<file path="config.mk">
export PLATFORM = asap7
export DESIGN_NAME = time_set_ctrl
export DESIGN_NICKNAME = d
export VERILOG_FILES = /design/src/rtl/time_set_ctrl.sv
export SDC_FILE = /design/constraint.sdc
export NUM_CORES = 1
export LEC_CHECK = 0
export BUFFER_PORTS_ARGS = -buffer_cell BUFx2_ASAP7_75t_R
export CORE_ASPECT_RATIO = 1.4
export CORE_MARGIN = 1.5
export CORE_UTILIZATION = 55
export CORNER = BC
export CTS_CLUSTER_SIZE = 8
export DETAILED_ROUTE_END_ITERATION = 8
export PLACE_DENSITY_LB_ADDON = 0.1
export SKIP_LAST_GASP = 1
export SYNTH_ARGS = -nofsm -noshare
export SYNTH_HDL_FRONTEND = slang
export SYNTH_SLANG_ARGS = --single-unit
</file>
<file path="constraint.sdc">
# times in ps, capacitances in fF
create_clock -name clk -period 670 [get_ports clk]
set_input_delay 167.5 -clock clk [delete_from_list [all_inputs] [get_ports clk]]
set_output_delay 167.5 -clock clk [all_outputs]
set_load 2 [all_outputs]
</file>
<file path="src/rtl/time_set_ctrl.sv">
// rtl/time_set_ctrl.sv - button-driven set-time / set-alarm control stage
//
// Turns four raw push-buttons into the mode, edit value and per-field load
// enables used by the hour/minute/second counters, and holds the alarm time.
//
// Ports:
//   clk, rst              system clock, asynchronous active-high reset
//   btn_mode/next/up/down raw asynchronous active-high buttons
//   cur_hour/min/sec      running time, sampled on entry to SET_TIME
//   state                 00 RUN, 01 SET_TIME, 10 SET_ALARM, 11 FINISH
//   num                   value of the field being edited (hour zero-extended)
//   hour/min/sec_enable   counter load enables
//   alarm_hour/min        stored alarm time
//   alarm_on              set once any alarm field has been edited
module time_set_ctrl #(
  parameter int DEBOUNCE_CYCLES = 1000000,
  parameter int CNT_W           = 20
) (
  input  logic       clk,
  input  logic       rst,
  input  logic       btn_mode,
  input  logic       btn_next,
  input  logic       btn_up,
  input  logic       btn_down,
  input  logic [4:0] cur_hour,
  input  logic [5:0] cur_min,
  input  logic [5:0] cur_sec,
  output logic [1:0] state,
  output logic [5:0] num,
  output logic       hour_enable,
  output logic       min_enable,
  output logic       sec_enable,
  output logic [4:0] alarm_hour,
  output logic [5:0] alarm_min,
  output logic       alarm_on
);

  typedef enum logic [1:0] {
    ST_RUN       = 2'b00,
    ST_SET_TIME  = 2'b01,
    ST_SET_ALARM = 2'b10,
    ST_FINISH    = 2'b11
  } state_t;

  typedef enum logic [1:0] {
    F_SEC  = 2'b00,
    F_MIN  = 2'b01,
    F_HOUR = 2'b10
  } field_t;

  // ---------------------------------------------------------------------
  // Button conditioning: bit 3 mode, bit 2 next, bit 1 up, bit 0 down
  // ---------------------------------------------------------------------
  logic [3:0]       btn_raw;
  logic [3:0]       sync1;
  logic [3:0]       sync2;
  logic [3:0]       deb;
  logic [3:0]       deb_q;
  logic [CNT_W-1:0] cnt [4];
  logic [3:0]       pulse;

  assign btn_raw = {btn_mode, btn_next, btn_up, btn_down};

  // The counter only runs while the synchronized level disagrees with the
  // accepted level; any agreeing sample restarts it, so a bounce shorter
  // than DEBOUNCE_CYCLES never gets through.
  always_ff @(posedge clk or posedge rst) begin
    if (rst) begin
      sync1 <= '0;
      sync2 <= '0;
      deb   <= '0;
      deb_q <= '0;
      for (int i = 0; i < 4; i++) cnt[i] <= '0;
    end else begin
      sync1 <= btn_raw;
      sync2 <= sync1;
      deb_q <= deb;
      for (int i = 0; i < 4; i++) begin
        if (sync2[i] != deb[i]) begin
          if (cnt[i] == CNT_W'(DEBOUNCE_CYCLES - 1)) begin
            deb[i] <= sync2[i];
            cnt[i] <= '0;
          end else begin
            cnt[i] <= cnt[i] + 1'b1;
          end
        end else begin
          cnt[i] <= '0;
        end
      end
    end
  end

  assign pulse = deb & ~deb_q;

  // Coincident pulses: only the highest-priority one acts.
  logic mode_p, next_p, up_p, down_p;
  assign mode_p = pulse[3];
  assign next_p = pulse[2] & ~pulse[3];
  assign up_p   = pulse[1] & ~(|pulse[3:2]);
  assign down_p = pulse[0] & ~(|pulse[3:1]);

  // ---------------------------------------------------------------------
  // Modulo helpers
  // ---------------------------------------------------------------------
  function automatic logic [5:0] step60(input logic [5:0] v, input logic up);
    if (up) return (v == 6'd59) ? 6'd0 : v + 6'd1;
    else    return (v == 6'd0) ? 6'd59 : v - 6'd1;
  endfunction

  function automatic logic [4:0] step24(input logic [4:0] v, input logic up);
    if (up) return (v == 5'd23) ? 5'd0 : v + 5'd1;
    else    return (v == 5'd0) ? 5'd23 : v - 5'd1;
  endfunction

  // ---------------------------------------------------------------------
  // Mode FSM and edit registers
  // ---------------------------------------------------------------------
  state_t     state_q, state_n;
  field_t     field_q, field_n;
  logic [4:0] work_h_q, work_h_n;
  logic [5:0] work_m_q, work_m_n;
  logic [5:0] work_s_q, work_s_n;
  logic       ed_h_q, ed_h_n;
  logic       ed_m_q, ed_m_n;
  logic       ed_s_q, ed_s_n;
  logic [4:0] alarm_hour_n;
  logic [5:0] alarm_min_n;
  logic       alarm_on_n;

  always_ff @(posedge clk or posedge rst) begin
    if (rst) begin
      state_q    <= ST_RUN;
      field_q    <= F_SEC;
      work_h_q   <= '0;
      work_m_q   <= '0;
      work_s_q   <= '0;
      ed_h_q     <= 1'b0;
      ed_m_q     <= 1'b0;
      ed_s_q     <= 1'b0;
      alarm_hour <= '0;
      alarm_min  <= '0;
      alarm_on   <= 1'b0;
    end else begin
      state_q    <= state_n;
      field_q    <= field_n;
      work_h_q   <= work_h_n;
      work_m_q   <= work_m_n;
      work_s_q   <= work_s_n;
      ed_h_q     <= ed_h_n;
      ed_m_q     <= ed_m_n;
      ed_s_q     <= ed_s_n;
      alarm_hour <= alarm_hour_n;
      alarm_min  <= alarm_min_n;
      alarm_on   <= alarm_on_n;
    end
  end

  always_comb begin
    state_n      = state_q;
    field_n      = field_q;
    work_h_n     = work_h_q;
    work_m_n     = work_m_q;
    work_s_n     = work_s_q;
    ed_h_n       = ed_h_q;
    ed_m_n       = ed_m_q;
    ed_s_n       = ed_s_q;
    alarm_hour_n = alarm_hour;
    alarm_min_n  = alarm_min;
    alarm_on_n   = alarm_on;
    num          = '0;
    hour_enable  = 1'b0;
    min_enable   = 1'b0;
    sec_enable   = 1'b0;

    case (state_q)
      ST_RUN: begin
        if (mode_p) begin
          state_n  = ST_SET_TIME;
          field_n  = F_SEC;
          work_h_n = cur_hour;
          work_m_n = cur_min;
          work_s_n = cur_sec;
          ed_h_n   = 1'b0;
          ed_m_n   = 1'b0;
          ed_s_n   = 1'b0;
        end
      end

      ST_SET_TIME: begin
        // The selected counter is held loaded with the working value so the
        // display tracks the edit live.
        case (field_q)
          F_HOUR: begin
            num         = {1'b0, work_h_q};
            hour_enable = 1'b1;
          end
          F_MIN: begin
            num        = work_m_q;
            min_enable = 1'b1;
          end
          default: begin
            num        = work_s_q;
            sec_enable = 1'b1;
          end
        endcase

        if (mode_p) begin
          state_n = ST_SET_ALARM;
          field_n = F_MIN;
        end else if (next_p) begin
          case (field_q)
            F_SEC:   field_n = F_MIN;
            F_MIN:   field_n = F_HOUR;
            default: field_n = F_SEC;
          endcase
        end else if (up_p || down_p) begin
          case (field_q)
            F_HOUR: begin
              work_h_n = step24(work_h_q, up_p);
              ed_h_n   = 1'b1;
            end
            F_MIN: begin
              work_m_n = step60(work_m_q, up_p);
              ed_m_n   = 1'b1;
            end
            default: begin
              work_s_n = step60(work_s_q, up_p);
              ed_s_n   = 1'b1;
            end
          endcase
        end
      end

      ST_SET_ALARM: begin
        num = (field_q == F_HOUR) ? {1'b0, alarm_hour} : alarm_min;

        if (mode_p) begin
          state_n = ST_FINISH;
        end else if (next_p) begin
          field_n = (field_q == F_HOUR) ? F_MIN : F_HOUR;
        end else if (up_p || down_p) begin
          if (field_q == F_HOUR) alarm_hour_n = step24(alarm_hour, up_p);
          else                   alarm_min_n  = step60(alarm_min, up_p);
          alarm_on_n = 1'b1;
        end
      end

      default: begin
        // FINISH: one-cycle commit of only the fields that were edited.
        hour_enable = ed_h_q;
        min_enable  = ed_m_q;
        sec_enable  = ed_s_q;
        state_n     = ST_RUN;
        ed_h_n      = 1'b0;
        ed_m_n      = 1'b0;
        ed_s_n      = 1'b0;
      end
    endcase
  end

  assign state = state_q;

endmodule

</file>
==> impl_metrics.env, run 1 <==
export IMPL_worstHoldPathCells=1
export IMPL_total_power_uw=524.2
export IMPL_crit_path_end_kind="primary output"
export IMPL_outcome="finished, final reports clean"
export IMPL_yosys_register_bits=132
export IMPL_max_slew_margin=0.6008
export IMPL_avgViaCountPerCell=7.347
export IMPL_max_vdd_ir_drop_v=0.001776
export IMPL_placed_area_um2=120.7
export IMPL_max_cap_violations=0
export IMPL_p_per_area_nw_per_um2=4169
export IMPL_drc=0
export IMPL_multiInputGateArea_um2=54.54
export IMPL_timing_final_max_slew_violations=0
export IMPL_hold_ws_ps=27.22
export IMPL_cts_buffers=17
export IMPL_fillerInstances=1077
export IMPL_crit_buf_inv=2
export IMPL_crit_chain="INVx1, AND2x2, NAND2x1, OA222x2, NAND2x1, BUFx2"
export IMPL_placementRows=61
export IMPL_synth_xor_area_frac=0.05252
export IMPL_placeableCoreArea_um2=196.6
export IMPL_max_stage_delay_ps=61
export IMPL_cts_buffer_depth=2
export IMPL_hold_start="sync1[3]$_DFF_PP0_"
export IMPL_port_buffers=45
export IMPL_num_antenna_cells=0
export IMPL_finalSetupViolations=0
export IMPL_rsz0062_at_grt="false"
export IMPL_area_delta_synth_final_pct=14.09
export IMPL_dr_pass1_iters=4
export IMPL_max_freq_mhz=2104
export IMPL_finalWirelength_um=2139
export IMPL_crit_family="simple AND/OR/NAND/NOR gates"
export IMPL_wl_per_cell_um=2.016
export IMPL_tns_ps=0
export IMPL_grt_max_degree=50
export IMPL_worstPathArrival_ps=308
export IMPL_fin_crit_sh=0.7094
export IMPL_min_period_ps=475.3
export IMPL_ctsResizeCount=0
export IMPL_final_area_um2=125.7
export IMPL_grt_use_total=0.08893
export IMPL_synthCells=765
export IMPL_final_nets=950
export IMPL_h_tree_depth=4
export IMPL_cts_root_buf="BUFx4"
export IMPL_rrSetupSlack_ps=368
export IMPL_yosysSeqAreaShare=0.4540
export IMPL_grt_remaining_overflow=0
export IMPL_cts_sinks=132
export IMPL_leakage_nw=65.03
export IMPL_finalHoldViolCount=0
export IMPL_synth_comb_area_leader="simple AND/OR/NAND/NOR gates"
export IMPL_hp_class="reg2reg"
export IMPL_place_gp_congestion=0.5567
export IMPL_die_area_um2=295.5
export IMPL_r2r_end="work_m_q[0]$_DFFE_PP0P_"
export IMPL_worstSetupStartpointType="register"
export IMPL_cts_setup_buffers=0
export IMPL_yosysWarnings=1
export IMPL_reg2regPathDepth=6
export IMPL_r2r_start="state[0]$_DFFE_PP0P_"
export IMPL_fp_dieH_um=19.75
export IMPL_register_area_um2=50.04
export IMPL_dp_hpwl_um=1562
export IMPL_num_vias=7795
export IMPL_critPathSlowestCell="DFFASRHQNx1"
export IMPL_path_clk_slew_ps=12
export IMPL_critical_path_class="reg2out"
export IMPL_cp_required_ps=502
export IMPL_clock_skew_ps=7.211
export IMPL_grt_pass1_vias=7208
export IMPL_worst_pin_slew_ps=127.7
export IMPL_cts_hold_buf=0
export IMPL_ant_nets=0
export IMPL_critPathMaxFanout=33
export IMPL_synth_avg_cell_area_um2=0.1441
export IMPL_start_util=0.5607
export IMPL_synth_compound_area_frac=0.1693
export IMPL_clk_latency_ps=65
export IMPL_grt_pass1_wl_um=3498
export IMPL_synth_simple_gate_area_frac=0.2731
export IMPL_pin_count=46
export IMPL_die_w_um=14.96
export IMPL_synth_cell_types=34
export IMPL_synth_fa_ha_area_frac=0
export IMPL_drt_iter0_markers=144
export IMPL_cts_tree="done"
export IMPL_path_common_cell="NAND2x1"
export IMPL_syn_area_um2=110.2
export IMPL_final_layout_size_suffix_gt1_frac=0.2247
export IMPL_min_to="sync2[3]$_DFF_PP0_"
-- cell usage in the layout (no fill, tap or decap), types with 2 or more instances in the layout --
cell and instances:
OA21x2 22, NAND2x1 64, XNOR2x2 15, OR4x1 26
TIEHIx1 132, BUFx12 2, OAI21x1 32, AO32x1 6
DFFASRHQNx1 132, OR3x1 54, INVx1 68, OA222x2 2
OA211x2 12, INVx3 3, XOR2x2 20, AO221x1 6
AND3x1 75, AOI221x1 2, AND4x1 19, NOR2x1 16
BUFx2 48, AO21x1 41, OR5x1 10, AOI211x1 2
AND2x2 35, OAI22x1 13, BUFx10 16, BUFx8 3
OR2x2 24, AND5x1 5, AOI21x1 8, INVx4 3
AO22x1 10, AOI22x1 5
-- power breakdown --
part           switching [mW]  internal (mW)
combinational          0.0193        0.00876
sequential            0.00377          0.180
clock                   0.120          0.192
total                   0.143          0.381
-- worst max-delay path by stage --
| stage | start | end | slack, ps | cells after the start |
|---|---|---|---|---|
| floorplan | rst | alarm_hour[0]$_DFFE_PP0P_ | 257 | 1 |
| global route | state[0]$_DFFE_PP0P_ | num[4] | 185 | 6 |
| CTS | state[0]$_DFFE_PP0P_ | num[4] | 196 | 6 |
| detailed placement | state[0]$_DFFE_PP0P_ | num[4] | 262 | 6 |
| finish | state[0]$_DFFE_PP0P_ | num[4] | 195 | 6 |
| global placement | state[0]$_DFFE_PP0P_ | num[4] | 267 | 6 |
-- through the flow --
stage | util | std cells | worst slack, ps
6_report | 0.6397 | 1061 | 194.7
5_1_grt | 0.6397 | 1061 | 184.5
4_1_cts | 0.6397 | 1061 | 196.2
3_5_place_dp | 0.6138 | 1030 | 262.3
3_3_place_gp | 0.6122 | 1029 | 266.7
2_1_floorplan | - | 896 | 256.6
-- cells by family after synthesis --
logic type,after synthesis
buffers and inverters,104
other,1
and+or+nand+nor,330
xor gates and xnor gates,36
DFF,132
AOI/OAI and AO/OA,162
-- per-layer routing --
metal / vias up / global-route usage / wire length (µm)
M6: 0 / 0 / 0
M7: - / 0 / 0
M3: 416 / 0.2027 / 1203
M5: 0 / 0.02287 / 48
M4: 56 / 0.01903 / 141
M1: 2897 / - / -
M2: 4426 / 0.1855 / 745
-- synth_stat cells, drive strengths merged --
cell type / count / area (µm²)
AO21: 41 / 3.587
BUF: 35 / 2.566
INV: 69 / 3.018
AO22: 10 / 1.312
OR3: 54 / 4.724
AOI21: 8 / 0.9331
OAI21: 32 / 3.732
AOI221: 2 / 0.4082
OR4: 26 / 2.654
AND3: 75 / 6.561
OA222: 2 / 0.3499
OR2: 24 / 2.100
OR5: 10 / 1.166
AND2: 36 / 3.208
AO32: 6 / 0.6998
DFFASRHQN: 132 / 50.04
AOI22: 5 / 0.7290
AOI211: 2 / 0.3499
OA21: 22 / 2.245
AND4: 19 / 1.939
NAND2: 64 / 5.599
TIEHI: 1 / 0.04374
XOR2: 20 / 3.208
XNOR2: 16 / 2.581
AO221: 6 / 0.8748
NOR3: 1 / 0.1604
OAI22: 13 / 1.895
NOR2: 16 / 1.400
AND5: 5 / 0.5832
AO33: 1 / 0.1458
OA211: 12 / 1.400
-- area by class of cell --
type,instances,area share
multi-input combinational,528,0.4338
sequential,132,0.3980
tie,132,0.04592
clock buffer,25,0.03641
timing repair buffer,47,0.02934
tap,122,0.02829
inverter,69,0.02423
clock inverter,6,0.004058
-- state kept, by name, summed over array words and instances, names as in the netlist --
register / flops
work_h_q: 5
field_q: 2
work_s_q: 6
deb: 4
ed_m_q: 1
alarm_on: 1
cnt: 80
ed_s_q: 1
alarm_min: 6
deb_q: 4
alarm_hour: 5
sync2: 4
sync1: 4
state: 2
ed_h_q: 1
work_m_q: 6
(Power assumes the default switching activity.)
==> run 2, diff against run 1 <==
Clock period 670 ps to 438 ps, I/O delays scaled along.
==> impl_metrics.env, run 2 (same netlist as run 1, synthesis figures left out) <==
export IMPL_grt_use_total=0.08797
export IMPL_hold_ws_ps=29.81
export IMPL_layout_common_cells="DFFASRHQNx1 (132), TIEHIx1 (132), AND3x1 (75)"
export IMPL_critical_path_class="reg2out"
export IMPL_finalHoldViolCount=0
export IMPL_timing_final_max_slew_violations=0
export IMPL_num_antenna_cells=0
export IMPL_finalWirelength_um=2139
export IMPL_critPathMaxFanout=16
export IMPL_outcome="finished, final reports clean"
export IMPL_cts_hold_buf=0
export IMPL_dp_hpwl_um=1545
export IMPL_grt_pass1_vias=7150
export IMPL_path_clk_slew_ps=11
export IMPL_hp_class="reg2reg"
export IMPL_top_layer="M5"
export IMPL_grt_max_degree=75
export IMPL_cts_buffer_depth=2
export IMPL_clk_latency_ps=63
export IMPL_die_w_um=14.96
export IMPL_num_vias=7817
export IMPL_final_nets=952
export IMPL_crit_path_end_kind="primary output"
export IMPL_max_cap_violations=0
export IMPL_area_delta_synth_final_pct=14.35
export IMPL_worst_pin_slew_ps=175.7
export IMPL_multiInputGateArea_um2=54.54
export IMPL_wl_per_cell_um=2.012
export IMPL_clock_skew_ps=4.188
export IMPL_pin_count=46
export IMPL_avgViaCountPerCell=7.354
export IMPL_grt_pass1_wl_um=3461
export IMPL_cts_buffers=17
export IMPL_final_layout_size_suffix_gt1_frac=0.2264
export IMPL_p_per_area_nw_per_um2=6588
export IMPL_drt_iter0_markers=214
export IMPL_worstPathArrival_ps=290
export IMPL_regMostFlops="cnt"
export IMPL_placeableCoreArea_um2=196.6
export IMPL_place_gp_congestion=0.5574
export IMPL_h_tree_depth=4
export IMPL_finalSetupViolations=0
export IMPL_min_period_ps=399.3
export IMPL_port_buffers=45
export IMPL_grt_remaining_overflow=0
export IMPL_rsz0062_at_grt="false"
export IMPL_dr_pass1_iters=4
export IMPL_cts_setup_buffers=0
export IMPL_ant_nets=0
export IMPL_largest_reg_flops=80
export IMPL_tns_ps=0
export IMPL_routed_wl_m4_um=148
export IMPL_total_power_uw=830.3
export IMPL_dr_wl_m3_um=1193
export IMPL_max_vdd_ir_drop_v=0.002691
export IMPL_cp_required_ps=329
export IMPL_max_freq_mhz=2504
export IMPL_cts_sinks=132
export IMPL_fillerInstances=1052
export IMPL_max_slew_margin=0.4509
export IMPL_worstSetupStartpointType="register"
export IMPL_register_area_um2=50.04
export IMPL_fp_dieH_um=19.75
export IMPL_fin_crit_sh=0.9118
export IMPL_die_area_um2=295.5
export IMPL_cts_root_buf="BUFx4"
export IMPL_cts_tree="done"
export IMPL_drc=0
export IMPL_placementRows=61
export IMPL_start_util=0.5607
export IMPL_leakage_nw=65.32
export IMPL_ctsResizeCount=0
export IMPL_wirelength_m2_um=754
[run 2: power breakdown]
group          internal (mW)  switching (mW)
Combinational         0.0128          0.0294
Sequential             0.275         0.00559
Clock                  0.322           0.186
[run 2: area by class of cell]
| type | count | share of cell area |
|---|---|---|
| Inverter | 69 | 0.02418 |
| Clock inverter | 5 | 0.003355 |
| Tie cell | 132 | 0.04581 |
| Clock buffer | 26 | 0.03980 |
| Tap cell | 122 | 0.02823 |
| Timing Repair Buffer | 49 | 0.02881 |
| Multi-Input combinational cell | 528 | 0.4328 |
| Sequential cell | 132 | 0.3970 |
[run 2: final timing paths]
kind,to,slack [ps],cells past startpoint,from
max reg2reg,work_m_q[0]$_DFFE_PP0P_,135,7,state[0]$_DFFE_PP0P_
max,num[4],39,6,state[0]$_DFFE_PP0P_
min in group asynchronous,cnt[5]$_DFF_PP0_,83,2,rst
min,sync2[3]$_DFF_PP0_,30,1,sync1[3]$_DFF_PP0_
max in group asynchronous,field_q[0]$_DFFE_PP0P_,255,3,rst
min reg2reg,sync2[3]$_DFF_PP0_,30,1,sync1[3]$_DFF_PP0_
[run 2: routing by layer]
layer | track usage | vias up
M6 | 0 | 0
M7 | 0 | -
M2 | 0.1849 | 4452
M4 | 0.01996 | 48
M5 | 0.02054 | 0
M1 | - | 2901
M3 | 0.1998 | 416
[run 2: critical path, cell delays in order, from the launching register on]
cell and delay (ps):
DFFASRHQNx1 61, INVx1 30, NAND2x1 53, OR3x1 29
OA222x2 31, NAND2x1 6, BUFx2 15
[run 2: metrics by stage]
step	utilization	cell area [µm²]	instances	setup slack (ps)
2_1_floorplan	-	115.9	896	82.64
3_5_place_dp	0.6135	120.6	1032	107.9
4_1_cts	0.6412	126.0	1063	42.19
6_report	0.6412	126.0	1063	38.65
3_3_place_gp	0.6135	120.6	1032	113.6
5_1_grt	0.6412	126.0	1063	27.01
==> run 3, diff against run 2 <==
Settings changed: BUFFER_PORTS_ARGS -buffer_cell BUFx2_ASAP7_75t_R to unset, CORE_ASPECT_RATIO 1.4 to unset, DONT_BUFFER_PORTS set to 1.
==> impl_metrics.env, run 3 (same netlist as run 1, synthesis figures left out) <==
export IMPL_crit_buf_inv=1
export IMPL_num_vias=7594
export IMPL_fillerInstances=1012
export IMPL_drt_iter0_markers=267
export IMPL_finalHoldViolCount=0
export IMPL_final_layout_size_suffix_gt1_frac=0.1875
export IMPL_dr_pass1_iters=4
export IMPL_finalWirelength_um=2070
export IMPL_placeableCoreArea_um2=194.1
export IMPL_dp_hpwl_um=1494
export IMPL_grt_use_total=0.08500
export IMPL_cts_setup_buffers=0
export IMPL_final_nets=906
export IMPL_path_common_cell="NAND2x1"
export IMPL_p_int_uw=587.1
export IMPL_switching_share=0.2882
export IMPL_seqPwrFrac=0.340
export IMPL_cts_buffers=17
export IMPL_final_area_um2=122.7
export IMPL_multiInputGateArea_um2=54.54
export IMPL_placementRows=51
export IMPL_pwr_share_clk=0.616
export IMPL_hp_class="reg2reg"
export IMPL_p_per_area_nw_per_um2=6720
export IMPL_crit_chain="INVx1, NAND2x1, OR3x1, OA222x2, NAND2x1"
export IMPL_ant_nets=0
export IMPL_cts_hold_buf=0
export IMPL_final_util=0.6324
export IMPL_port_buffers=0
export IMPL_worstPathArrival_ps=284
export IMPL_fin_crit_sh=0.8989
export IMPL_cp_required_ps=329
export IMPL_outcome="finished, final reports clean"
export IMPL_area_delta_synth_final_pct=11.36
export IMPL_h_tree_depth=4
export IMPL_start_util=0.5679
export IMPL_finalSetupViolations=0
export IMPL_cts_root_buf="BUFx4"
export IMPL_path_clk_slew_ps=12
export IMPL_min_period_ps=393.7
export IMPL_worstSetupStartpointType="register"
export IMPL_max_slew_margin=0.5202
export IMPL_rsz0062_at_grt="false"
export IMPL_die_area_um2=294.3
export IMPL_grt_pass1_wl_um=3368
export IMPL_worst_pin_slew_ps=153.5
export IMPL_die_w_um=17.16
export IMPL_routed_wl_m4_um=178
export IMPL_pin_count=46
export IMPL_clk_latency_ps=62
export IMPL_dr_wl_m3_um=1087
export IMPL_timing_final_max_slew_violations=0
export IMPL_regMostFlops="cnt"
export IMPL_grt_pass1_vias=6921
export IMPL_p_switching_uw=237.7
export IMPL_fp_dieH_um=17.16
export IMPL_crit_family="simple AND/OR/NAND/NOR gates"
export IMPL_largest_reg_flops=80
export IMPL_tns_ps=0
export IMPL_register_area_um2=50.04
export IMPL_comb_power_share=0.044
export IMPL_grt_remaining_overflow=0
export IMPL_ctsResizeCount=0
export IMPL_cts_sinks=132
export IMPL_avgViaCountPerCell=7.609
export IMPL_crit_path_end_kind="primary output"
export IMPL_placed_area_um2=116.6
export IMPL_critPathMaxFanout=16
export IMPL_drc=0
export IMPL_rrSetupSlack_ps=134
export IMPL_layout_common_cells="DFFASRHQNx1 (132), TIEHIx1 (132), AND3x1 (75)"
export IMPL_wirelength_m2_um=750
export IMPL_place_gp_congestion=0.5680
export IMPL_wl_per_cell_um=2.074
export IMPL_num_antenna_cells=0
export IMPL_grt_max_degree=55
export IMPL_cts_buffer_depth=2
export IMPL_max_cap_violations=0
export IMPL_max_stage_delay_ps=61
export IMPL_max_vdd_ir_drop_v=0.003918
export IMPL_critical_path_class="reg2out"
export IMPL_clock_skew_ps=3.873
export IMPL_cts_tree="done"
export IMPL_leakage_nw=62.74
export IMPL_max_freq_mhz=2540
export IMPL_critPathSlowestCell="DFFASRHQNx1"
## run 3: cell type report
class | count | share of cell area
Multi-Input combinational cell | 528 | 0.4444
Tap cell | 102 | 0.02423
Timing Repair Buffer | 3 | 0.002138
Tie cell | 132 | 0.04704
Clock inverter | 10 | 0.01319
Inverter | 69 | 0.02483
Clock buffer | 22 | 0.03647
Sequential cell | 132 | 0.4077
## run 3: power groups by stage
stage | clock network, mW | registers [mW] | logic (mW)
final | 0.508 | 0.280 | 0.0366
after CTS | 0.513 | 0.281 | 0.0363
after floorplan | 0 | 0.287 | 0.0332
after global routing | 0.528 | 0.281 | 0.0394
after global placement | 0 | 0.287 | 0.0359
after detailed placement | 0 | 0.287 | 0.0362
## run 3: metal layers
metal	share of wire	track usage	vias up
M1	-	-	2810
M2	0.36	0.1908	4273
M3	0.53	0.1769	456
M4	0.086	0.02471	55
M5	0.026	0.02142	0
M6	0	0	0
M7	0	0	-
## run 3: final timing paths
kind,cells after the start,start,to
worst max-delay path,5,state[0]$_DFFE_PP0P_,num[4]
worst min-delay path,1,sync1[2]$_DFF_PP0_,sync2[2]$_DFF_PP0_
worst max register to register,7,state[0]$_DFFE_PP0P_,work_m_q[0]$_DFFE_PP0P_
worst min register to register,1,sync1[2]$_DFF_PP0_,sync2[2]$_DFF_PP0_
max in group asynchronous,2,rst,deb[2]$_DFFE_PP0P_
min in group asynchronous,1,rst,sync1[3]$_DFF_PP0_
## run 3: through the flow
stage	hold WS (ps)	setup WS, ps	power, mW	std cells
after floorplan	30.83	82.64	0.3203	896
after global placement	31.91	112.8	0.3225	966
after detailed placement	31.63	109.7	0.3230	966
after CTS	31.95	42.22	0.8301	998
after global routing	30.46	31.80	0.8476	998
final	32.29	44.27	0.8248	998
